This run uses the ASAP7 PDK with modified .lib files. The gates' delay, capacitance and power values were changed, so the results differ from those of the original ASAP7. The other PDK files (.lef, .gds, wire RC) are unchanged.

===== src/rtl/game_pkg.sv =====
// Shared state codes and BCD constants for the game countdown controller.
package game_pkg;

    localparam int BCD_W        = 4;
    localparam int SEC_TENS_MAX = 5;

    typedef enum logic [1:0] {
        ST_IDLE  = 2'b00,
        ST_RUN   = 2'b01,
        ST_PAUSE = 2'b10,
        ST_DONE  = 2'b11
    } state_t;

endpackage


===== src/rtl/bcd_mmss_counter.sv =====
// Four-digit MM:SS BCD register with load, one-second decrement and minute increment,
// plus zero / one-second / warning-window compares on the held value.
module bcd_mmss_counter
    import game_pkg::*;
#(
    parameter int INIT_MIN = 2,
    parameter int INIT_SEC = 0,
    parameter int WARN_SEC = 10
) (
    input  logic             clk,
    input  logic             rst,
    input  logic             load,
    input  logic             dec,
    input  logic             inc_min,
    output logic [BCD_W-1:0] min_tens,
    output logic [BCD_W-1:0] min_ones,
    output logic [BCD_W-1:0] sec_tens,
    output logic [BCD_W-1:0] sec_ones,
    output logic             is_zero,
    output logic             is_one,
    output logic             at_warn
);

    localparam logic [BCD_W-1:0] INIT_MT = BCD_W'(INIT_MIN / 10);
    localparam logic [BCD_W-1:0] INIT_MO = BCD_W'(INIT_MIN % 10);
    localparam logic [BCD_W-1:0] INIT_ST = BCD_W'(INIT_SEC / 10);
    localparam logic [BCD_W-1:0] INIT_SO = BCD_W'(INIT_SEC % 10);
    localparam logic [6:0]       WARN_V  = 7'(WARN_SEC);

    logic [BCD_W-1:0] min_tens_reg, min_ones_reg, sec_tens_reg, sec_ones_reg;
    logic             min_zero;
    logic [6:0]       sec_val;

    always_ff @(posedge clk) begin
        if (rst || load) begin
            min_tens_reg <= INIT_MT;
            min_ones_reg <= INIT_MO;
            sec_tens_reg <= INIT_ST;
            sec_ones_reg <= INIT_SO;
        end else if (dec) begin
            // Borrow ripples seconds -> tens of seconds -> minutes; caller never decrements 00:00.
            if (sec_ones_reg != '0) begin
                sec_ones_reg <= sec_ones_reg - 1'b1;
            end else begin
                sec_ones_reg <= BCD_W'(9);
                if (sec_tens_reg != '0) begin
                    sec_tens_reg <= sec_tens_reg - 1'b1;
                end else begin
                    sec_tens_reg <= BCD_W'(SEC_TENS_MAX);
                    if (min_ones_reg != '0) begin
                        min_ones_reg <= min_ones_reg - 1'b1;
                    end else begin
                        min_ones_reg <= BCD_W'(9);
                        min_tens_reg <= min_tens_reg - 1'b1;
                    end
                end
            end
        end else if (inc_min) begin
            if (min_ones_reg == BCD_W'(9)) begin
                min_ones_reg <= '0;
                min_tens_reg <= (min_tens_reg == BCD_W'(9)) ? '0 : min_tens_reg + 1'b1;
            end else begin
                min_ones_reg <= min_ones_reg + 1'b1;
            end
        end
    end

    assign min_tens = min_tens_reg;
    assign min_ones = min_ones_reg;
    assign sec_tens = sec_tens_reg;
    assign sec_ones = sec_ones_reg;

    assign min_zero = (min_tens_reg == '0) && (min_ones_reg == '0);
    assign sec_val  = 7'(sec_tens_reg) * 7'd10 + 7'(sec_ones_reg);
    assign is_zero  = min_zero && (sec_val == 7'd0);
    assign is_one   = min_zero && (sec_val == 7'd1);
    assign at_warn  = min_zero && (sec_val <= WARN_V);

endmodule


===== src/rtl/game_countdown_ctrl.sv =====
// Round countdown sequencer: start/pause/resume/clear FSM around a BCD MM:SS counter,
// with registered running, expiry pulse and blink-driven display blanking.
module game_countdown_ctrl
    import game_pkg::*;
#(
    parameter int INIT_MIN = 2,
    parameter int INIT_SEC = 0,
    parameter int WARN_SEC = 10
) (
    input  logic             clk,
    input  logic             rst,
    input  logic             tick_1hz,
    input  logic             blink_lvl,
    input  logic             btn_start,
    input  logic             btn_clear,
    input  logic             btn_inc_min,
    output logic [BCD_W-1:0] min_tens,
    output logic [BCD_W-1:0] min_ones,
    output logic [BCD_W-1:0] sec_tens,
    output logic [BCD_W-1:0] sec_ones,
    output logic             digit_blank,
    output logic             running,
    output logic             expired_pulse,
    output logic [1:0]       state_o
);

    state_t state_reg, state_next;
    logic   expired_reg, expired_next;
    logic   running_reg, blank_reg, blank_cond;
    logic   load, dec, inc_en;
    logic   is_zero, is_one, at_warn;

    bcd_mmss_counter #(
        .INIT_MIN (INIT_MIN),
        .INIT_SEC (INIT_SEC),
        .WARN_SEC (WARN_SEC)
    ) u_counter (
        .clk      (clk),
        .rst      (rst),
        .load     (load),
        .dec      (dec),
        .inc_min  (inc_en),
        .min_tens (min_tens),
        .min_ones (min_ones),
        .sec_tens (sec_tens),
        .sec_ones (sec_ones),
        .is_zero  (is_zero),
        .is_one   (is_one),
        .at_warn  (at_warn)
    );

    // Priority: clear > start > tick > inc_min; start and tick combine only in RUN.
    always_comb begin
        state_next   = state_reg;
        expired_next = 1'b0;
        load         = 1'b0;
        dec          = 1'b0;
        inc_en       = 1'b0;
        if (btn_clear) begin
            state_next = ST_IDLE;
            load       = 1'b1;
        end else begin
            case (state_reg)
                ST_IDLE: begin
                    if (btn_start) begin
                        if (!is_zero) state_next = ST_RUN;
                    end else if (btn_inc_min) begin
                        inc_en = 1'b1;
                    end
                end
                ST_RUN: begin
                    if (tick_1hz) begin
                        dec = 1'b1;
                        if (is_one) begin
                            state_next   = ST_DONE;
                            expired_next = 1'b1;
                        end else if (btn_start) begin
                            state_next = ST_PAUSE;
                        end
                    end else if (btn_start) begin
                        state_next = ST_PAUSE;
                    end
                end
                ST_PAUSE: begin
                    if (btn_start) state_next = ST_RUN;
                end
                ST_DONE: begin
                    if (btn_start) begin
                        state_next = ST_IDLE;
                        load       = 1'b1;
                    end
                end
                default: state_next = ST_IDLE;
            endcase
        end
    end

    assign blank_cond = (state_reg == ST_PAUSE) || (state_reg == ST_DONE) ||
                        ((state_reg == ST_RUN) && at_warn);

    always_ff @(posedge clk) begin
        if (rst) begin
            state_reg   <= ST_IDLE;
            running_reg <= 1'b0;
            expired_reg <= 1'b0;
            blank_reg   <= 1'b0;
        end else begin
            state_reg   <= state_next;
            running_reg <= (state_next == ST_RUN);
            expired_reg <= expired_next;
            blank_reg   <= blink_lvl && blank_cond;
        end
    end

    assign state_o       = state_reg;
    assign running       = running_reg;
    assign expired_pulse = expired_reg;
    assign digit_blank   = blank_reg;

endmodule


===== config.mk =====
export PLATFORM = asap7
export DESIGN_NAME = game_countdown_ctrl
export DESIGN_NICKNAME = d
export VERILOG_FILES = /design/src/rtl/game_pkg.sv /design/src/rtl/bcd_mmss_counter.sv /design/src/rtl/game_countdown_ctrl.sv
export SDC_FILE = /design/constraint.sdc
export NUM_CORES = 1
export LEC_CHECK = 0
export ABC_CLOCK_PERIOD_IN_PS = 275
export BUFFER_PORTS_ARGS = -buffer_cell BUFx4_ASAP7_75t_R
export CAP_MARGIN = 20
export CORE_ASPECT_RATIO = 0.7
export CORE_MARGIN = 1
export CORE_UTILIZATION = 50
export CORNER = TC
export DETAILED_ROUTE_END_ITERATION = 7
export GPL_ROUTABILITY_DRIVEN = 0
export GPL_TIMING_DRIVEN = 0
export MAX_ROUTING_LAYER = M5
export PLACE_DENSITY = 0.8
export REMOVE_ABC_BUFFERS = 1
export SLEW_MARGIN = 5
export SYNTH_ARGS = -nofsm -noshare
export SYNTH_HDL_FRONTEND = slang
export SYNTH_SLANG_ARGS = --single-unit
export TC_NLDM_LIB_FILES = /design/modified/asap7sc7p5t_AO_RVT_TT_nldm_211120.lib /design/modified/asap7sc7p5t_INVBUF_RVT_TT_nldm_220122.lib /design/modified/asap7sc7p5t_OA_RVT_TT_nldm_211120.lib /design/modified/asap7sc7p5t_SIMPLE_RVT_TT_nldm_211120.lib /design/modified/asap7sc7p5t_SEQ_RVT_TT_nldm_220123.lib

===== constraint.sdc =====
# times in ps, capacitances in fF
create_clock -name clk -period 275 [get_ports clk]
set_input_delay 27.5 -clock clk [delete_from_list [all_inputs] [get_ports clk]]
set_output_delay 27.5 -clock clk [all_outputs]
set_load 5 [all_outputs]

===== asap7_excerpts/config.mk =====
# Excerpt of asap7/config.mk
# The design's config.mk overrides what is set with ?=.
export DONT_USE_CELLS          = *x1p*_ASAP7* *xp*_ASAP7*
export DONT_USE_CELLS          += SDF* ICG*
export IO_PLACER_H             ?= M4
export IO_PLACER_V             ?= M5
export MIN_ROUTING_LAYER       ?= M2
export MIN_CLK_ROUTING_LAYER   ?= M4
export MAX_ROUTING_LAYER       ?= M7

===== asap7_excerpts/tech.lef =====
# Excerpt of asap7/lef/asap7_tech_1x_201209.lef
LAYER M2
  TYPE ROUTING ;
  DIRECTION HORIZONTAL ;
  WIDTH 0.018 ;
  PITCH 0.045 0.036 ;
END M2
LAYER M3
  TYPE ROUTING ;
  DIRECTION VERTICAL ;
  PITCH 0.036 ;
  WIDTH 0.018 ;
END M3
LAYER M4
  TYPE ROUTING ;
  DIRECTION HORIZONTAL ;
  PITCH 0.048 ;
  WIDTH 0.024 ;
END M4
LAYER M5
  TYPE ROUTING ;
  DIRECTION VERTICAL ;
  PITCH 0.048 ;
  WIDTH 0.024 ;
END M5
LAYER M6
  TYPE ROUTING ;
  DIRECTION HORIZONTAL ;
  PITCH 0.064 ;
  WIDTH 0.032 ;
END M6
LAYER M7
  TYPE ROUTING ;
  DIRECTION VERTICAL ;
  PITCH 0.064 ;
  WIDTH 0.032 ;
  TYPE ROUTING ;
  DIRECTION VERTICAL ;
END M7
# Excerpt of asap7/lef/asap7sc7p5t_28_R_1x_220121a.lef
SITE asap7sc7p5t
  CLASS CORE ;
  SIZE 0.054 BY 0.270 ;
END asap7sc7p5t

===== asap7_excerpts/setRC.tcl =====
# Excerpt of asap7/setRC.tcl
# Resistance in kohm and capacitance in fF, per um of wire. Final timing uses extracted values instead.
set_layer_rc -layer M2 -resistance 4.62311E-02 -capacitance 1.84542E-01
set_layer_rc -layer M3 -resistance 3.63251E-02 -capacitance 1.53955E-01
set_layer_rc -layer M4 -resistance 2.03083E-02 -capacitance 1.89434E-01
set_layer_rc -layer M5 -resistance 1.93005E-02 -capacitance 1.71593E-01
set_layer_rc -layer M6 -resistance 1.18619E-02 -capacitance 1.76146E-01
set_layer_rc -layer M7 -resistance 1.25311E-02 -capacitance 1.47030E-01
set_wire_rc -signal -resistance 3.23151E-02 -capacitance 1.73323E-01
set_wire_rc -clock -resistance 5.13971E-02 -capacitance 1.44549E-01

===== asap7_excerpts/modified/cells.lib =====
/* Modified .lib (not the original ASAP7 values) */
/* An excerpt, not the whole library; the values are the modified ones that the flow read. Cells:
   for some kinds of gate, the type with the most instances after synthesis of run 1. It also covers
   part of the worst setup path after synthesis of run 1. Delay tables are given for some arcs of
   that path, cut to the rows and columns near its slews and loads. Of an arc's conditions, only
   those that set its delay on the path are kept. Further tables are examples, with their first few
   index points only. All files have the units and conditions of the first. Everything else is left
   out. */
/* /design/modified/asap7sc7p5t_AO_RVT_TT_nldm_211120.lib (modified) */
library (asap7sc7p5t_AO_RVT_TT_nldm_211120) {
  delay_model : table_lookup;
  capacitive_load_unit (1,ff);
  leakage_power_unit : "1pW";
  time_unit : "1ps";
  voltage_unit : "1V";
  input_threshold_pct_fall : 50;
  input_threshold_pct_rise : 50;
  nom_voltage : 0.7;
  output_threshold_pct_fall : 50;
  output_threshold_pct_rise : 50;
  slew_lower_threshold_pct_fall : 10;
  slew_lower_threshold_pct_rise : 10;
  slew_upper_threshold_pct_fall : 90;
  slew_upper_threshold_pct_rise : 90;
  lu_table_template (delay_template_7x7_x1) {
    variable_1 : input_net_transition;
    variable_2 : total_output_net_capacitance;
  }
  power_lut_template (power_template_7x7_x1) {
    variable_1 : input_transition_time;
    variable_2 : total_output_net_capacitance;
  }
  cell (AO21x1_ASAP7_75t_R) {
    area : 0.08748;
    leakage_power () {
      value : 78.8665;
    }
    pin (Y) {
      direction : output;
      function : "(A1 * A2) + (B)";
      max_capacitance : 46.08;
      timing () {
        related_pin : "A1";
        timing_sense : positive_unate;
        timing_type : combinational;
        cell_fall (delay_template_7x7_x1) {
          index_1 ("5, 10");
          index_2 ("0.72, 1.44");
          values ( \
            "13.5951, 15.6912", \
            "14.6063, 16.705" \
          );
        }
      }
      internal_power () {
        related_pin : "B";
        when : "(!A1 * !A2)";
        rise_power (power_template_7x7_x1) {
          index_1 ("5, 10");
          index_2 ("0.72, 1.44, 2.88");
          values ( \
            "0.159694, 0.166099, 0.171343", \
            "0.153121, 0.159164, 0.164601" \
          );
        }
      }
    }
    pin (A1) {
      direction : input;
      capacitance : 0.517103;
    }
    pin (A2) {
      direction : input;
      capacitance : 0.530119;
    }
    pin (B) {
      direction : input;
      capacitance : 0.530785;
    }
  }
}
/* /design/modified/asap7sc7p5t_INVBUF_RVT_TT_nldm_220122.lib (modified) */
library (asap7sc7p5t_INVBUF_RVT_TT_nldm_211120) {
  lu_table_template (delay_template_7x7_x1) {
    variable_1 : input_net_transition;
    variable_2 : total_output_net_capacitance;
  }
  cell (BUFx2_ASAP7_75t_R) {
    area : 0.0729;
    leakage_power () {
      value : 72.3058;
    }
    pin (Y) {
      direction : output;
      function : "A";
      max_capacitance : 92.16;
      timing () {
        related_pin : "A";
        timing_sense : positive_unate;
        timing_type : combinational;
        cell_rise (delay_template_7x7_x1) {
          index_1 ("5, 10, 20");
          index_2 ("1.44, 2.88");
          values ( \
            "13.1971, 15.7809", \
            "14.5824, 17.1119", \
            "17.0999, 19.6466" \
          );
        }
      }
    }
    pin (A) {
      direction : input;
      capacitance : 0.534279;
    }
  }
  cell (INVx1_ASAP7_75t_R) {
    area : 0.04374;
    leakage_power () {
      value : 23.533;
    }
    pin (Y) {
      direction : output;
      function : "!A";
      max_capacitance : 46.08;
      timing () {
        related_pin : "A";
        timing_sense : negative_unate;
        timing_type : combinational;
        cell_rise (delay_template_7x7_x1) {
          index_1 ("5, 10, 20");
          index_2 ("0.72, 1.44, 2.88");
          values ( \
            "7.25251, 10.3333, 16.3543", \
            "9.13433, 12.1967, 18.1785", \
            "12.1729, 16.032, 22.2228" \
          );
        }
      }
    }
    pin (A) {
      direction : input;
      capacitance : 0.632327;
    }
  }
}
/* /design/modified/asap7sc7p5t_OA_RVT_TT_nldm_211120.lib (modified) */
library (asap7sc7p5t_OA_RVT_TT_nldm_211120) {
  lu_table_template (delay_template_7x7_x1) {
    variable_1 : input_net_transition;
    variable_2 : total_output_net_capacitance;
  }
  cell (OA211x2_ASAP7_75t_R) {
    area : 0.11664;
    pin (Y) {
      direction : output;
      function : "(A1 * B * C) + (A2 * B * C)";
      max_capacitance : 92.16;
      timing () {
        related_pin : "A2";
        timing_sense : positive_unate;
        timing_type : combinational;
        cell_fall (delay_template_7x7_x1) {
          index_1 ("5, 10");
          index_2 ("1.44, 2.88, 5.76");
          values ( \
            "18.9347, 21.3169, 25.1317", \
            "19.7322, 22.1074, 25.9144" \
          );
        }
      }
    }
    pin (A1) {
      direction : input;
      capacitance : 0.434402;
    }
    pin (A2) {
      direction : input;
      capacitance : 0.460048;
    }
    pin (B) {
      direction : input;
      capacitance : 0.350493;
    }
    pin (C) {
      direction : input;
      capacitance : 0.359964;
    }
  }
  cell (OA21x2_ASAP7_75t_R) {
    area : 0.10206;
    leakage_power () {
      value : 104.915;
    }
    pin (Y) {
      direction : output;
      function : "(A1 * B) + (A2 * B)";
      max_capacitance : 92.16;
    }
    pin (A1) {
      direction : input;
      capacitance : 0.493669;
    }
    pin (A2) {
      direction : input;
      capacitance : 0.520553;
    }
    pin (B) {
      direction : input;
      capacitance : 0.509662;
    }
  }
}
/* /design/modified/asap7sc7p5t_SIMPLE_RVT_TT_nldm_211120.lib (modified) */
library (asap7sc7p5t_SIMPLE_RVT_TT_nldm_211120) {
  lu_table_template (delay_template_7x7_x1) {
    variable_1 : input_net_transition;
    variable_2 : total_output_net_capacitance;
  }
  power_lut_template (power_template_7x7_x1) {
    variable_1 : input_transition_time;
    variable_2 : total_output_net_capacitance;
  }
  cell (AND2x2_ASAP7_75t_R) {
    area : 0.08748;
    leakage_power () {
      value : 61.4123;
    }
    pin (Y) {
      direction : output;
      function : "(A * B)";
      max_capacitance : 92.16;
    }
    pin (A) {
      direction : input;
      capacitance : 0.376994;
    }
    pin (B) {
      direction : input;
      capacitance : 0.410531;
    }
  }
  cell (AND4x1_ASAP7_75t_R) {
    area : 0.10206;
    pin (Y) {
      direction : output;
      function : "(A * B * C * D)";
      max_capacitance : 46.08;
      timing () {
        related_pin : "C";
        timing_sense : positive_unate;
        timing_type : combinational;
        cell_rise (delay_template_7x7_x1) {
          index_1 ("10, 20, 40");
          index_2 ("0.72, 1.44, 2.88");
          values ( \
            "19.2954, 21.9508, 26.4188", \
            "20.4627, 23.1165, 27.5801", \
            "22.6016, 25.2803, 29.7668" \
          );
        }
      }
    }
    pin (A) {
      direction : input;
      capacitance : 0.463804;
    }
    pin (B) {
      direction : input;
      capacitance : 0.430966;
    }
    pin (C) {
      direction : input;
      capacitance : 0.428457;
    }
    pin (D) {
      direction : input;
      capacitance : 0.442868;
    }
  }
  cell (FAx1_ASAP7_75t_R) {
    area : 0.20412;
    leakage_power () {
      value : 106.094;
    }
    pin (CON) {
      direction : output;
      function : "(!A * !B) + (!A * !CI) + (!B * !CI)";
      max_capacitance : 46.08;
      timing () {
        related_pin : "CI";
        timing_sense : negative_unate;
        timing_type : combinational;
        when : "(!A * B)";
        cell_rise (delay_template_7x7_x1) {
          index_1 ("5, 10, 20");
          index_2 ("1.44, 2.88");
          values ( \
            "16.3204, 23.9725", \
            "17.338, 24.9964", \
            "19.4185, 27.0665" \
          );
        }
      }
    }
    pin (SN) {
      direction : output;
      function : "(A * B * !CI) + (A * !B * CI) + (!A * B * CI) + (!A * !B * !CI)";
      max_capacitance : 46.08;
    }
    pin (A) {
      direction : input;
      capacitance : 1.79042;
    }
    pin (B) {
      direction : input;
      capacitance : 1.95678;
    }
    pin (CI) {
      direction : input;
      capacitance : 1.46457;
    }
  }
  cell (NAND2x1_ASAP7_75t_R) {
    area : 0.08748;
    leakage_power () {
      value : 45.6178;
    }
    pin (Y) {
      direction : output;
      function : "(!A) + (!B)";
      max_capacitance : 46.08;
      timing () {
        related_pin : "A";
        timing_sense : negative_unate;
        timing_type : combinational;
        cell_rise (delay_template_7x7_x1) {
          index_1 ("5, 10, 20");
          index_2 ("0.72, 1.44");
          values ( \
            "9.96202, 12.8076", \
            "11.6088, 14.5478", \
            "15.1207, 18.0043" \
          );
        }
      }
    }
    pin (A) {
      direction : input;
      capacitance : 1.109;
    }
    pin (B) {
      direction : input;
      capacitance : 1.10917;
    }
  }
  cell (NOR2x1_ASAP7_75t_R) {
    area : 0.08748;
    leakage_power () {
      value : 41.0314;
    }
    pin (Y) {
      direction : output;
      function : "(!A * !B)";
      max_capacitance : 46.08;
      timing () {
        related_pin : "A";
        timing_sense : negative_unate;
        timing_type : combinational;
        cell_rise (delay_template_7x7_x1) {
          index_1 ("5, 10, 20");
          index_2 ("0.72, 1.44");
          values ( \
            "8.35653, 10.8827", \
            "9.71036, 12.2565", \
            "11.8598, 14.693" \
          );
        }
      }
    }
    pin (A) {
      direction : input;
      capacitance : 0.831129;
    }
    pin (B) {
      direction : input;
      capacitance : 0.844259;
    }
  }
  cell (OR2x2_ASAP7_75t_R) {
    area : 0.08748;
    pin (Y) {
      direction : output;
      function : "(A) + (B)";
      max_capacitance : 92.16;
      timing () {
        related_pin : "A";
        timing_sense : positive_unate;
        timing_type : combinational;
        cell_fall (delay_template_7x7_x1) {
          index_1 ("5, 10, 20, 40, 80");
          index_2 ("1.44, 2.88");
          values ( \
            "23.7576, 27.26", \
            "25.1598, 28.6518", \
            "27.8148, 31.3089", \
            "32.5552, 36.0788", \
            "39.5022, 43.234" \
          );
        }
      }
    }
    pin (A) {
      direction : input;
      capacitance : 0.557389;
    }
    pin (B) {
      direction : input;
      capacitance : 0.57284;
    }
  }
  cell (OR3x1_ASAP7_75t_R) {
    area : 0.08748;
    leakage_power () {
      value : 82.9807;
    }
    pin (Y) {
      direction : output;
      function : "(A) + (B) + (C)";
      max_capacitance : 46.08;
    }
    pin (A) {
      direction : input;
      capacitance : 0.65066;
    }
    pin (B) {
      direction : input;
      capacitance : 0.608368;
    }
    pin (C) {
      direction : input;
      capacitance : 0.608683;
    }
  }
  cell (XNOR2x2_ASAP7_75t_R) {
    area : 0.16038;
    leakage_power () {
      value : 92.2494;
    }
    pin (Y) {
      direction : output;
      function : "(A * B) + (!A * !B)";
      max_capacitance : 92.16;
      internal_power () {
        related_pin : "B";
        when : "!A";
        rise_power (power_template_7x7_x1) {
          index_1 ("5, 10");
          index_2 ("1.44, 2.88, 5.76");
          values ( \
            "0.74433, 0.756244, 0.767951", \
            "0.738313, 0.749732, 0.761011" \
          );
        }
      }
    }
    pin (A) {
      direction : input;
      capacitance : 0.739218;
    }
    pin (B) {
      direction : input;
      capacitance : 0.714664;
    }
  }
  cell (XOR2x2_ASAP7_75t_R) {
    area : 0.16038;
    pin (Y) {
      direction : output;
      function : "(A * !B) + (!A * B)";
      max_capacitance : 92.16;
      timing () {
        related_pin : "B";
        timing_sense : positive_unate;
        timing_type : combinational;
        when : "!A";
        cell_fall (delay_template_7x7_x1) {
          index_1 ("20, 40");
          index_2 ("1.44, 2.88");
          values ( \
            "21.5136, 24.0834", \
            "24.9923, 27.5705" \
          );
        }
      }
    }
    pin (A) {
      direction : input;
      capacitance : 0.699836;
    }
    pin (B) {
      direction : input;
      capacitance : 0.738744;
    }
  }
}
/* /design/modified/asap7sc7p5t_SEQ_RVT_TT_nldm_220123.lib (modified) */
library (asap7sc7p5t_SEQ_RVT_TT_nldm_220123) {
  lu_table_template (delay_template_7x7) {
    variable_1 : input_net_transition;
    variable_2 : total_output_net_capacitance;
  }
  power_lut_template (passive_power_template_7x1) {
    variable_1 : input_transition_time;
  }
  cell (DFFHQNx1_ASAP7_75t_R) {
    area : 0.2916;
    leakage_power () {
      value : 149.329;
    }
    pin (QN) {
      direction : output;
      function : "IQN";
      max_capacitance : 46.08;
      timing () {
        related_pin : "CLK";
        timing_sense : non_unate;
        timing_type : rising_edge;
        cell_fall (delay_template_7x7) {
          index_1 ("5, 10");
          index_2 ("2.88, 5.76");
          values ( \
            "48.9243, 59.2381", \
            "50.367, 60.6811" \
          );
        }
      }
    }
    pin (CLK) {
      direction : input;
      capacitance : 0.384536;
      internal_power () {
        when : "(!D * !QN)";
        fall_power (passive_power_template_7x1) {
          index_1 ("5, 10, 20");
          values ( \
            "0.975523, 0.969689, 0.95966" \
          );
        }
      }
    }
    pin (D) {
      direction : input;
      capacitance : 0.452646;
    }
    ff (IQN,IQNN) {
      clocked_on : "CLK";
      next_state : "!D";
    }
  }
}

The following results are with the modified .lib, not the original.
==> After elaboration in Yosys (flattened, before gate mapping) <==
Index checks and enable logic that the tools add are counted.
{ "word_totals": {"regBits": 21} }
{ "op_classes": {"bitwise_logic": 3, "n_mul": 1, "n_eq_ne": 10, "n_addsub": 7, "n_reduce_logical": 22, "muxes": 35, "order_cmp": 1} }
{ "op_table": {"columns": ["operator", "n"], "rows": [
  ["4-bit two-way mux", 15],
  ["2-bit two-way mux", 8],
  ["4-bit by 1-bit subtractor with 4-bit output (second input constant)", 4],
  ["4-bit nonzero test", 3],
  ["1-bit two-way mux", 11],
  ["4-bit by 1-bit adder with 4-bit output (second input constant)", 2],
  ["4-bit equality test (second input constant)", 2],
  ["4-bit zero test", 2],
  ["2-bit case mux with 4 select lines", 1],
  ["7-bit by 4-bit adder with 7-bit output", 1],
  ["7-bit by 1-bit equality test with 1-bit output (second input constant)", 1],
  ["7-bit by 4-bit <= comparator with 1-bit output (second input constant)", 1],
  ["7-bit zero test", 1],
  ["1-bit logical AND", 6],
  ["4-bit by 3-bit multiplier with 6-bit output (second input constant)", 1],
  ["2-bit inequality test (second input constant)", 3],
  ["5-bit AND reduction", 1],
  ["2-bit by 1-bit equality test with 1-bit output (second input constant)", 2],
  ["2-bit equality test (second input constant)", 2],
  ["2-bit nonzero test", 2],
  ["4-bit OR reduction", 1],
  ["1-bit logical OR", 3],
  ["1-bit NOT", 3],
  ["3-bit AND reduction", 1],
  ["other kinds (2)", 2]
]} }

==> Logic depth before layout (Yosys ltp) <==
Gate-level depths: netlist of run 1.
{ "logic_depth": {"ltp_word": 9, "mapped_depth": 9} }

==> Modules after synthesis <==
From an unflattened synthesis of run 1, not the netlist that was laid out.
{ "hier_totals": {"hier_cells": 189, "area_unflattened_um2": 22.555} }
{ "by_module_without_submodules": {"columns": ["module", "cells_per_inst", "seq_area_each_um2", "instances", "area_per_inst_um2"], "rows": [
  ["bcd_mmss_counter", 157, 4.666, 1, 18.852],
  ["game_countdown_ctrl", 32, 1.458, 1, 3.703]
]} }

==> Worst setup path before layout of run 1 <==
OpenSTA, ideal clock, no wires.
{ "synth_path": {"path_kind": "reg2reg", "startpoint": "register u_counter.sec_tens_reg[0] (netlist: u_counter.sec_tens[0])", "endpoint": "register running_reg (netlist: running)", "arrival_time_ps": 224.3, "setup_time_ps": 13.9, "path_stages_with_launch": 10, "setup_slack_ps": 36.8, "path_buffers": 0, "required_ps": 261.1, "path_cell_list": "DFFHQNx1 -> OR2x2 -> FAx1 -> FAx1 -> XOR2x2 -> OA211x2 -> OR2x2 -> AO21x1 -> OAI21x1 -> AND4x1"} }
{ "synth_between": {"elab_chain_cells": 9, "elab_cells_between_ends": 13, "cone_classes": "1 x add/sub; 1 x mul; 2 x eq/ne; 6 x mux; 3 x reduce/logical"} }
{ "synth_rtl": {"columns": ["item", "line", "text"], "rows": [
  ["from (decl)", "bcd_mmss_counter.sv:30", "logic [BCD_W-1:0] min_tens_reg, min_ones_reg, sec_tens_reg, sec_ones_reg;"],
  ["from (signal assigned)", "bcd_mmss_counter.sv:47", "sec_tens_reg <= sec_tens_reg - 1'b1;"],
  ["from (signal assigned)", "bcd_mmss_counter.sv:49", "sec_tens_reg <= BCD_W'(SEC_TENS_MAX);"],
  ["4-bit by 3-bit multiplier with 6-bit output (*)", "bcd_mmss_counter.sv:74", "assign sec_val = 7'(sec_tens_reg) * 7'd10 + 7'(sec_ones_reg);"],
  ["7-bit by 4-bit adder with 7-bit output (*)", "bcd_mmss_counter.sv:74", null],
  ["7-bit by 1-bit equality test with 1-bit output or 7-bit zero test (tied branches)", "bcd_mmss_counter.sv:76, bcd_mmss_counter.sv:75", null],
  ["1-bit logical AND (on tied branches)", "bcd_mmss_counter.sv:76, bcd_mmss_counter.sv:75", null],
  ["2-bit two-way mux (on tied branches)", "game_countdown_ctrl.sv:74, game_countdown_ctrl.sv:66", null],
  ["2-bit two-way mux (on tied branches)", "game_countdown_ctrl.sv:72, game_countdown_ctrl.sv:65", null],
  ["2-bit case mux with 4 select lines (*)", "game_countdown_ctrl.sv:63", "case (state_reg)"],
  ["2-bit two-way mux (*)", "game_countdown_ctrl.sv:59", "if (btn_clear) begin"],
  ["2-bit by 1-bit equality test with 1-bit output (*)", "game_countdown_ctrl.sv:109", "running_reg <= (state_next == ST_RUN);"],
  ["to (signal assigned)", "game_countdown_ctrl.sv:109", null],
  ["to (decl)", "game_countdown_ctrl.sv:29", "logic running_reg, blank_reg, blank_cond;"]
]} }
Mark *: on every way between the ends. The rest lies on a longest branch, timed or not.
A chain may end at the register's enable or synchronous reset.

==> Worst setup path in the final report of run 1 <==
{ "layout_path": {"startpoint": "register u_counter.sec_tens_reg[0] (netlist: u_counter.sec_tens[0])", "endpoint": "register state_reg[0] (netlist: state_o[0])"} }
{ "layout_between": {"elab_chain_cells": 8, "elab_cells_between_ends": 12, "cone_classes": "1 x add/sub; 1 x mul; 1 x eq/ne; 6 x mux; 3 x reduce/logical"} }
{ "layout_rtl": {"columns": ["item", "line", "text"], "rows": [
  ["4-bit by 3-bit multiplier with 6-bit output (*)", "bcd_mmss_counter.sv:74", null],
  ["7-bit by 4-bit adder with 7-bit output (*)", "bcd_mmss_counter.sv:74", null],
  ["7-bit by 1-bit equality test with 1-bit output or 7-bit zero test (tied branches)", "bcd_mmss_counter.sv:76, bcd_mmss_counter.sv:75", null],
  ["1-bit logical AND (on tied branches)", "bcd_mmss_counter.sv:76, bcd_mmss_counter.sv:75", null],
  ["2-bit two-way mux (on tied branches)", "game_countdown_ctrl.sv:74, game_countdown_ctrl.sv:66", null],
  ["2-bit two-way mux (on tied branches)", "game_countdown_ctrl.sv:72, game_countdown_ctrl.sv:65", null],
  ["2-bit case mux with 4 select lines (*)", "game_countdown_ctrl.sv:63", null],
  ["2-bit two-way mux (*)", "game_countdown_ctrl.sv:59", null],
  ["to (signal assigned)", "game_countdown_ctrl.sv:108", "state_reg <= state_next;"],
  ["to (decl)", "game_countdown_ctrl.sv:27", "state_t state_reg, state_next;"]
]} }
Marked as above.

==> Use of the excerpt's cells after synthesis of run 1 <==
{ "synth_cell_usage": {"columns": ["cell_type", "n", "area_um2"], "rows": [
  ["INVx1", 26, 1.137],
  ["DFFHQNx1", 21, 6.124],
  ["AO21x1", 16, 1.400],
  ["AND2x2", 11, 0.962],
  ["OA21x2", 10, 1.021],
  ["NOR2x1", 10, 0.875],
  ["XNOR2x2", 8, 1.283],
  ["OA211x2", 7, 0.816],
  ["OR3x1", 6, 0.525],
  ["NAND2x1", 5, 0.437],
  ["BUFx2", 4, 0.292],
  ["OR2x2", 3, 0.262],
  ["FAx1", 2, 0.408],
  ["XOR2x2", 2, 0.321],
  ["AND4x1", 2, 0.204],
  ["types not in the excerpt (20)", 43, 5.045],
  ["all cells", 176, 21.112]
]} }

==> Worst setup path after synthesis of run 1, arc by arc <==
OpenSTA, ideal clock, no wires.
{ "synth_path_start": {"path_kind": "reg2reg", "launch_clock_arrival_ps": 0.0} }
{ "synth_path_arcs": {"columns": ["cell_type", "pins", "edge_in_out", "input_slew_ps", "load_cap_fF", "cell_delay_ps", "t_out_ps"], "rows": [
  ["DFFHQNx1", "CLK->QN", "rise->fall", 0.0, 4.78, 54.3, 54.3],
  ["OR2x2", "A->Y", "fall->fall", 39.0, 1.46, 32.4, 86.7],
  ["FAx1", "CI->CON", "fall->rise", 12.3, 1.46, 17.9, 104.6],
  ["FAx1", "CI->CON", "rise->fall", 32.6, 1.70, 19.3, 123.9],
  ["XOR2x2", "B->Y", "fall->fall", 28.5, 0.46, 21.2, 145.1],
  ["OA211x2", "A2->Y", "fall->fall", 6.5, 0.99, 18.4, 163.5],
  ["OR2x2", "A->Y", "fall->fall", 8.4, 0.51, 22.5, 186.0],
  ["AO21x1", "A1->Y", "fall->fall", 8.3, 1.11, 15.4, 201.4],
  ["OAI21x1", "B->Y", "fall->rise", 8.6, 0.96, 4.6, 206.0],
  ["AND4x1", "C->Y", "rise->rise", 10.2, 0.45, 18.3, 224.3]
]} }
{ "synth_capture": {"arrival_time_ps": 224.3, "required_ps": 261.1, "setup_slack_ps": 36.8} }

The following results are with the modified .lib, not the original.
==> impl_metrics.prom, run 1 <==
# TYPE chip_impl_metric gauge
chip_impl_metric{name="drive_above_1_share",unit="%"} 40.7
chip_impl_metric{name="antenna_diode_count",unit=""} 0
chip_impl_info{name="critical-path-slowest-cell",value="DFFHQNx1_ASAP7_75t_R"} 1
chip_impl_metric{name="synth-seq-area-share",unit="%"} 29.0
chip_impl_metric{name="area_occupied_by_multi_input_gates",unit="µm²"} 12.7
chip_impl_metric{name="setup_total_negative_slack",unit="ps"} 0
chip_impl_metric{name="cts.htree.levels",unit=""} 1
chip_impl_metric{name="mappedNetlistArea",unit="µm²"} 21.1
chip_impl_metric{name="std_cell_rows",unit=""} 19
chip_impl_metric{name="postCtsSetupRepairBufs",unit=""} 0
chip_impl_metric{name="postRouteWirelength",unit="µm"} 390
chip_impl_metric{name="placedInstanceArea",unit="µm²"} 24.0
chip_impl_metric{name="synth_seq_cells",unit=""} 21
chip_impl_info{name="endpoint_kind",value="flop"} 1
chip_impl_info{name="synth_top_cells_by_area",value="DFFHQNx1_ASAP7_75t_R (29%), AO21x1_ASAP7_75t_R (6.6%), XNOR2x2_ASAP7_75t_R (6.1%), INVx1_ASAP7_75t_R (5.4%), OA21x2_ASAP7_75t_R (4.8%)"} 1
chip_impl_metric{name="chip_width",unit="µm"} 9.77
chip_impl_metric{name="wl_per_cell",unit="µm"} 1.65
chip_impl_metric{name="floorplan.die.height",unit="µm"} 7.44
chip_impl_metric{name="power.leakage",unit="µW"} 0.0148
chip_impl_metric{name="cp.required",unit="ps"} 307
chip_impl_metric{name="cts_sinks",unit=""} 21
chip_impl_metric{name="drt.antenna.violating_nets",unit=""} 0
chip_impl_metric{name="cts_resized",unit=""} 0
chip_impl_metric{name="netlist.area_leader.share",unit="%"} 29.0
chip_impl_metric{name="cts_hold_repair.buffers",unit=""} 0
chip_impl_metric{name="post_syn_instances",unit=""} 176
chip_impl_metric{name="finalWorstSetupSlack",unit="ps"} 22.9
chip_impl_metric{name="grt_max_degree",unit=""} 16
chip_impl_metric{name="mean_area_per_synthesized_cell",unit="µm²"} 0.120
chip_impl_metric{name="synth_warnings",unit=""} 1
chip_impl_metric{name="detail_route.first_pass.iterations",unit=""} 2
chip_impl_metric{name="timing.final.crit_share",unit="%"} 91.7
chip_impl_metric{name="rrSetupSlack",unit="ps"} 23
chip_impl_metric{name="max_stage_delay",unit="ps"} 65
chip_impl_info{name="synthDominantAreaCellType",value="DFFHQNx1_ASAP7_75t_R"} 1
chip_impl_metric{name="floorplan.die_area",unit="µm²"} 72.6
chip_impl_info{name="critical_path.reg2reg.endpoint",value="state_o[0]"} 1
chip_impl_metric{name="finClkSkew",unit="ps"} 3.79
chip_impl_metric{name="synth.distinct_cells",unit=""} 35
chip_impl_info{name="ctsRootBufferMaster",value="BUFx2_ASAP7_75t_R"} 1
chip_impl_info{name="critical_path.cell_chain",value="OR2x2 > FAx1 > FAx1 > XOR2x2 > OA211x2 > OA211x2 > NAND3x1 > NOR2x1 > AO21x1"} 1
chip_impl_info{name="critical_path.top_delay_family",value="simple AND/OR/NAND/NOR gates"} 1
chip_impl_metric{name="vias_in_the_first_global_route",unit=""} 1489
chip_impl_metric{name="grt_pass1_wl",unit="µm"} 650
chip_impl_metric{name="worst-path-max-fanout",unit=""} 8
chip_impl_metric{name="finalCoreUtilization",unit="%"} 61.5
chip_impl_metric{name="layout.area.seq",unit="µm²"} 6.12
chip_impl_metric{name="dpl.cell_count",unit=""} 233
chip_impl_metric{name="remaining_drc_errors",unit=""} 0
chip_impl_metric{name="num-nets-final",unit=""} 209
chip_impl_metric{name="vias_per_cell",unit=""} 6.74
chip_impl_info{name="worstHoldPathType",value="in2reg"} 1
chip_impl_metric{name="pin_count",unit=""} 28
chip_impl_metric{name="clk_path_buf_depth",unit=""} 2
chip_impl_info{name="timing.rr.start",value="u_counter.sec_tens[0]"} 1
chip_impl_metric{name="stdcell_count",unit=""} 237
chip_impl_metric{name="gr-total-overflow",unit=""} 0
chip_impl_metric{name="numPortBuffers",unit=""} 27
chip_impl_metric{name="maxCapViolCount",unit=""} 0
chip_impl_metric{name="grt.total_usage",unit="%"} 8.64
chip_impl_metric{name="setup_ws_pre_cts",unit="ps"} 25.2
chip_impl_info{name="min_from",value="rst"} 1
chip_impl_info{name="rsz0062_at_grt",value="false"} 1
chip_impl_metric{name="finalWorstPathRequiredPeriod",unit="ps"} 252
chip_impl_metric{name="starting_density",unit="%"} 53.3
chip_impl_metric{name="tightest_slew",unit="ps"} 87.4
chip_impl_info{name="tritoncts",value="done"} 1
chip_impl_metric{name="final_max_slew_viol_count",unit=""} 0
chip_impl_metric{name="dpl_wire_length",unit="µm"} 310
chip_impl_metric{name="final-hold-violation-count",unit=""} 0
chip_impl_metric{name="final.fill_count",unit=""} 217
chip_impl_metric{name="cts_inserted_buffers",unit=""} 3
chip_impl_metric{name="clkSlewWorstSetupHoldPaths",unit="ps"} 26
chip_impl_metric{name="worst-r2r-cell-count",unit=""} 9
chip_impl_metric{name="timing.hold.worst_path_depth",unit=""} 2
chip_impl_metric{name="core-area",unit="µm²"} 39.6
chip_impl_info{name="critPathKind",value="reg2reg"} 1
chip_impl_metric{name="area_delta_synth_final",unit="%"} 15.5
chip_impl_metric{name="clk-insertion-delay-late",unit="ps"} 35
chip_impl_metric{name="achievable_freq",unit="GHz"} 3.97
chip_impl_metric{name="setup_viol",unit=""} 0
chip_impl_info{name="outcome",value="finished, final reports clean"} 1
chip_impl_metric{name="drt-initial-drc-count",unit=""} 32
chip_impl_metric{name="stdcell_area",unit="µm²"} 24.4
chip_impl_metric{name="timing.slew.headroom",unit="%"} 72.7
chip_impl_metric{name="vdd.ir_drop.worst",unit="mV"} 3.36
chip_impl_metric{name="worstPathArrival",unit="ps"} 284
chip_impl_metric{name="power_density",unit="nW/µm²"} 9430
chip_impl_info{name="crit_path_start_kind",value="flop"} 1
chip_impl_metric{name="worst-path-buf-inv",unit=""} 0
chip_impl_info{name="holdPathEnd",value="state_o[1]"} 1
chip_impl_metric{name="detailroute.via_count",unit=""} 1597
[cell families (layout without fill, tap and decap cells)]
group	Yosys count	after routing	share of synthesized area, %
AO/OA/AOI/OAI	44	44	21.6
XOR/XNOR	11	11	8.43
buffers and inverters	36	59	10.9
adder cells (fa/ha/maj)	2	2	1.93
flip-flops	21	21	29.0
AND/OR/NAND/NOR	62	62	28.1
[synthesized netlist by cell type, drive strengths merged]
cell,count
BUF,8
AND2,11
NAND2,5
AO32,2
AND5,4
DFFHQN,21
NOR2,10
AO221,1
AOI21,4
AO22,1
AO21,16
OAI21,3
OA211,7
OA21,10
XOR2,2
OR3,6
OR4,3
AND4,6
XNOR2,9
OR2,4
NAND3,2
FA,2
AND3,11
INV,28
[worst max path at each step]
stage	startpoint	end	slack, ps	cells after the start
floorplan	u_counter.sec_tens[0]	running	36	9
global placement	u_counter.sec_tens[0]	running	27	9
detailed placement	u_counter.sec_tens[0]	running	25	9
CTS	u_counter.sec_tens[0]	running	24	9
global route	u_counter.sec_tens[0]	state_o[0]	15	9
finish	u_counter.sec_tens[0]	state_o[0]	23	9
[metrics by stage]
stage               hold WS, ps  total power, µW
floorplan                  22.1              176
global placement           41.3              183
detailed placement         41.4              183
CTS                        1.30              230
global route              0.327              233
finish                     1.83              230
[power by group]
group	leakage, µW	switching [µW]	internal [µW]	total [µW]
logic	0.0116	9.07	11.5	20.5
clock network	0.000217	24.3	29.2	53.5
registers	0.00299	1.42	154	156
total	0.0148	34.8	195	230
[worst register-to-register path, stage delays in order (launching register included)]
cell                  delay [ps]
DFFHQNx1_ASAP7_75t_R          65
OR2x2_ASAP7_75t_R             33
FAx1_ASAP7_75t_R              14
FAx1_ASAP7_75t_R              24
XOR2x2_ASAP7_75t_R            22
OA211x2_ASAP7_75t_R           19
OA211x2_ASAP7_75t_R           21
NAND3x1_ASAP7_75t_R           19
NOR2x1_ASAP7_75t_R            16
AO21x1_ASAP7_75t_R            16
[metal layers]
metal / part of all wire, % / wire length, µm / global-route usage, % / vias up
M7: 0 / 0 / - / -
M6: 0 / 0 / - / 0
M5: 2.3 / 9 / 1.75 / 0
M4: 6.7 / 26 / 1.75 / 15
M3: 47 / 184 / 12.8 / 94
M2: 44 / 170 / 15.8 / 850
M1: - / - / - / 638
[layout make-up]
class / instances / share of cell area [%]
multi-input cells: 119 / 52.0
flip-flops and latches: 21 / 25.1
repair buffers: 27 / 11.3
inverters: 28 / 5.50
well taps: 38 / 4.55
clock buffers: 4 / 1.50
[layout by cell type (no fill, tap or decap)]
| cell type | netlist | final |
|---|---|---|
| OR2x2_ASAP7_75t_R | 3 | 3 |
| AO221x1_ASAP7_75t_R | 1 | 1 |
| AND3x2_ASAP7_75t_R | 1 | 1 |
| AND3x1_ASAP7_75t_R | 10 | 10 |
| AO22x1_ASAP7_75t_R | 1 | 1 |
| BUFx4_ASAP7_75t_R | 0 | 27 |
| FAx1_ASAP7_75t_R | 2 | 2 |
| DFFHQNx1_ASAP7_75t_R | 21 | 21 |
| OR4x1_ASAP7_75t_R | 2 | 2 |
| OA21x2_ASAP7_75t_R | 10 | 10 |
| NAND3x1_ASAP7_75t_R | 2 | 2 |
| AND5x1_ASAP7_75t_R | 4 | 4 |
| OAI21x1_ASAP7_75t_R | 3 | 3 |
| AND4x2_ASAP7_75t_R | 4 | 4 |
| XNOR2x1_ASAP7_75t_R | 1 | 1 |
| AOI21x1_ASAP7_75t_R | 4 | 4 |
| INVx8_ASAP7_75t_R | 1 | 1 |
| BUFx6f_ASAP7_75t_R | 1 | 1 |
| AND2x2_ASAP7_75t_R | 11 | 11 |
| OR3x1_ASAP7_75t_R | 6 | 6 |
| NOR2x1_ASAP7_75t_R | 10 | 10 |
| OR4x2_ASAP7_75t_R | 1 | 1 |
| INVx1_ASAP7_75t_R | 26 | 26 |
| XOR2x2_ASAP7_75t_R | 2 | 2 |
| INVx2_ASAP7_75t_R | 1 | 1 |
| AO21x1_ASAP7_75t_R | 16 | 16 |
| OR2x4_ASAP7_75t_R | 1 | 1 |
| BUFx2_ASAP7_75t_R | 4 | 3 |
| NAND2x1_ASAP7_75t_R | 5 | 5 |
| AO32x1_ASAP7_75t_R | 2 | 2 |
| XNOR2x2_ASAP7_75t_R | 8 | 8 |
| OA211x2_ASAP7_75t_R | 7 | 7 |
| AND4x1_ASAP7_75t_R | 2 | 2 |
(Power assumes the default switching activity.)
==> inputs of run 2 (changes only) <==
- CORE_ASPECT_RATIO: 0.7 -> not set
The following results are with the modified .lib, not the original.
==> run 2 against run 1 <==
Effect of this change: non-clock buffer count is the same; cell count increased by 3.4%; sequential share of layout area is 0.16 points lower; sequential power about the same; register-to-register slack hardly changed; power shrank 3.5%; hold slack got worse by 0.093 ps; sequential cell count stayed put; clock power fell by 15%; core utilization is essentially flat; via count down 1.8%; largest power group unchanged.
==> impl_metrics.prom, run 2 (synthesis results as in run 1) <==
# TYPE chip_impl_metric gauge
chip_impl_info{name="outcome",value="finished, final reports clean"} 1
chip_impl_metric{name="maxCapViolCount",unit=""} 0
chip_impl_metric{name="starting_density",unit="%"} 52.9
chip_impl_metric{name="cts_sinks",unit=""} 21
chip_impl_metric{name="drt.antenna.violating_nets",unit=""} 0
chip_impl_metric{name="setup_ws_pre_cts",unit="ps"} 24.8
chip_impl_metric{name="postRouteWirelength",unit="µm"} 382
chip_impl_metric{name="antenna_diode_count",unit=""} 0
chip_impl_info{name="tritoncts",value="done"} 1
chip_impl_metric{name="postCtsSetupRepairBufs",unit=""} 0
chip_impl_metric{name="area_delta_synth_final",unit="%"} 16.2
chip_impl_metric{name="cts_resized",unit=""} 0
chip_impl_metric{name="detailroute.via_count",unit=""} 1569
chip_impl_metric{name="finalWorstSetupSlack",unit="ps"} 23.0
chip_impl_info{name="min_from",value="rst"} 1
chip_impl_metric{name="clock_group_share_of_total_power",unit="%"} 20.5
chip_impl_metric{name="pin_count",unit=""} 28
chip_impl_metric{name="power",unit="µW"} 222
chip_impl_metric{name="pwr-share-seq",unit="%"} 70.2
chip_impl_info{name="timing.rr.start",value="state_o[1]"} 1
chip_impl_metric{name="cp.required",unit="ps"} 302
chip_impl_metric{name="vdd.ir_drop.worst",unit="mV"} 2.88
chip_impl_metric{name="clk_path_buf_depth",unit=""} 2
chip_impl_metric{name="vias_in_the_first_global_route",unit=""} 1442
chip_impl_metric{name="fraction_of_power_spent_switching_nets",unit="%"} 15.8
chip_impl_metric{name="dr_wl_m3",unit="µm"} 182
chip_impl_info{name="endpoint_kind",value="flop"} 1
chip_impl_metric{name="cts_inserted_buffers",unit=""} 3
chip_impl_metric{name="drive_above_1_share",unit="%"} 40.7
chip_impl_metric{name="chip_width",unit="µm"} 8.50
chip_impl_metric{name="grt.total_usage",unit="%"} 8.90
chip_impl_metric{name="clk-insertion-delay-late",unit="ps"} 35
chip_impl_metric{name="final-hold-violation-count",unit=""} 0
chip_impl_metric{name="dpl_wire_length",unit="µm"} 297
chip_impl_metric{name="final.fill_count",unit=""} 222
chip_impl_info{name="ctsRootBufferMaster",value="BUFx2_ASAP7_75t_R"} 1
chip_impl_metric{name="std_cell_rows",unit=""} 23
chip_impl_metric{name="detail_route.first_pass.iterations",unit=""} 2
chip_impl_metric{name="p_int",unit="µW"} 187
chip_impl_info{name="most_frequent_cells_in_the_layout",value="BUFx4_ASAP7_75t_R (27), INVx1_ASAP7_75t_R (26), DFFHQNx1_ASAP7_75t_R (21), AO21x1_ASAP7_75t_R (16), AND2x2_ASAP7_75t_R (11)"} 1
chip_impl_metric{name="vias_per_cell",unit=""} 6.40
chip_impl_metric{name="cts.htree.levels",unit=""} 1
chip_impl_metric{name="finClkSkew",unit="ps"} 3.11
chip_impl_metric{name="tightest_slew",unit="ps"} 88.0
chip_impl_metric{name="power_density",unit="nW/µm²"} 9050
chip_impl_metric{name="floorplan.die_area",unit="µm²"} 72.2
chip_impl_metric{name="clkSlewWorstSetupHoldPaths",unit="ps"} 24
chip_impl_metric{name="num-nets-final",unit=""} 209
chip_impl_metric{name="drt-initial-drc-count",unit=""} 12
chip_impl_metric{name="m4_wirelength",unit="µm"} 30
chip_impl_info{name="critPathKind",value="reg2reg"} 1
chip_impl_metric{name="cts_hold_repair.buffers",unit=""} 0
chip_impl_metric{name="final_max_slew_viol_count",unit=""} 0
chip_impl_info{name="most_common_cell_after_layout_fill_and_taps_aside",value="BUFx4_ASAP7_75t_R"} 1
chip_impl_info{name="worstHoldPathType",value="in2reg"} 1
chip_impl_metric{name="worstPathArrival",unit="ps"} 279
chip_impl_metric{name="finalWorstPathRequiredPeriod",unit="ps"} 252
chip_impl_metric{name="grt_pass1_wl",unit="µm"} 625
chip_impl_metric{name="drt-m2-wl",unit="µm"} 154
chip_impl_metric{name="combinational_cell_fraction_of_total_power",unit="%"} 9.2
chip_impl_metric{name="gr-total-overflow",unit=""} 0
chip_impl_metric{name="worst-path-max-fanout",unit=""} 10
chip_impl_metric{name="grt_max_degree",unit=""} 16
chip_impl_metric{name="area_occupied_by_multi_input_gates",unit="µm²"} 12.7
chip_impl_metric{name="wl_per_cell",unit="µm"} 1.56
chip_impl_metric{name="setup_total_negative_slack",unit="ps"} 0
chip_impl_metric{name="timing.slew.headroom",unit="%"} 72.5
chip_impl_info{name="rsz0062_at_grt",value="false"} 1
chip_impl_metric{name="layout.area.seq",unit="µm²"} 6.12
chip_impl_metric{name="floorplan.die.height",unit="µm"} 8.50
chip_impl_metric{name="switchingPower",unit="µW"} 35.1
chip_impl_metric{name="remaining_drc_errors",unit=""} 0
chip_impl_metric{name="achievable_freq",unit="GHz"} 3.97
chip_impl_metric{name="timing.final.crit_share",unit="%"} 91.6
chip_impl_metric{name="core-area",unit="µm²"} 39.9
chip_impl_metric{name="power.leakage",unit="µW"} 0.0147
chip_impl_info{name="cp-startpoint",value="state_o[1]"} 1
chip_impl_metric{name="setup_viol",unit=""} 0
chip_impl_metric{name="numPortBuffers",unit=""} 27
chip_impl_info{name="crit_path_start_kind",value="flop"} 1
-- run 2: cell types whose count changed in the layout (fill, tap and decap cells not counted) --
| cell | change |
|---|---|
| BUFx6f_ASAP7_75t_R | -1 |
| BUFx2_ASAP7_75t_R | +1 |
-- run 2: power by group through the flow --
stage | Combinational [µW] | Clock (µW) | Sequential, µW
floorplan | 13.3 | 0 | 162
global placement | 20.3 | 0 | 162
detailed placement | 20.4 | 0 | 162
CTS | 20.5 | 46.5 | 156
global route | 21.2 | 47.8 | 156
finish | 20.5 | 45.6 | 156
-- run 2: through the flow --
stage	area [µm²]	cells	hold WS (ps)	util (%)
after detailed placement	24.2	241	41.9	60.8
after floorplan	20.1	168	22.1	-
after CTS	24.5	245	0.641	61.5
final	24.5	245	1.73	61.5
after global placement	24.2	241	41.3	60.8
after global routing	24.5	245	0.00469	61.5
-- run 2: path summary, 6_finish.rpt --
check | endpoint | slack [ps] | cells after the start
max | u_counter.min_tens[2] | 23 | 6
min reg2reg | u_counter.sec_ones[3] | 59 | 2
max reg2reg | u_counter.min_tens[2] | 23 | 6
min | state_o[1] | 2 | 2
-- run 2: area by class of cell --
class	instances	share of cell area, %
inverters	28	5.47
flip-flops and latches	21	25.0
multi-input cells	119	51.7
well taps	46	5.47
repair buffers	27	11.2
clock buffers	4	1.19
-- run 2: layer usage --
layer | up-vias | track usage, % | share of wire, %
M1 | 638 | - | -
M4 | 19 | 1.91 | 7.9
M7 | - | - | 0
M5 | 0 | 2.31 | 3.7
M3 | 85 | 13.4 | 48
M6 | 0 | - | 0
M2 | 827 | 15.5 | 40
-- run 2: worst max-delay path, stage by stage (launching register included) --
cell	delay, ps
DFFHQNx1_ASAP7_75t_R	81
INVx8_ASAP7_75t_R	15
OR4x2_ASAP7_75t_R	57
AO22x1_ASAP7_75t_R	23
OA211x2_ASAP7_75t_R	28
NAND3x1_ASAP7_75t_R	19
AND3x2_ASAP7_75t_R	18
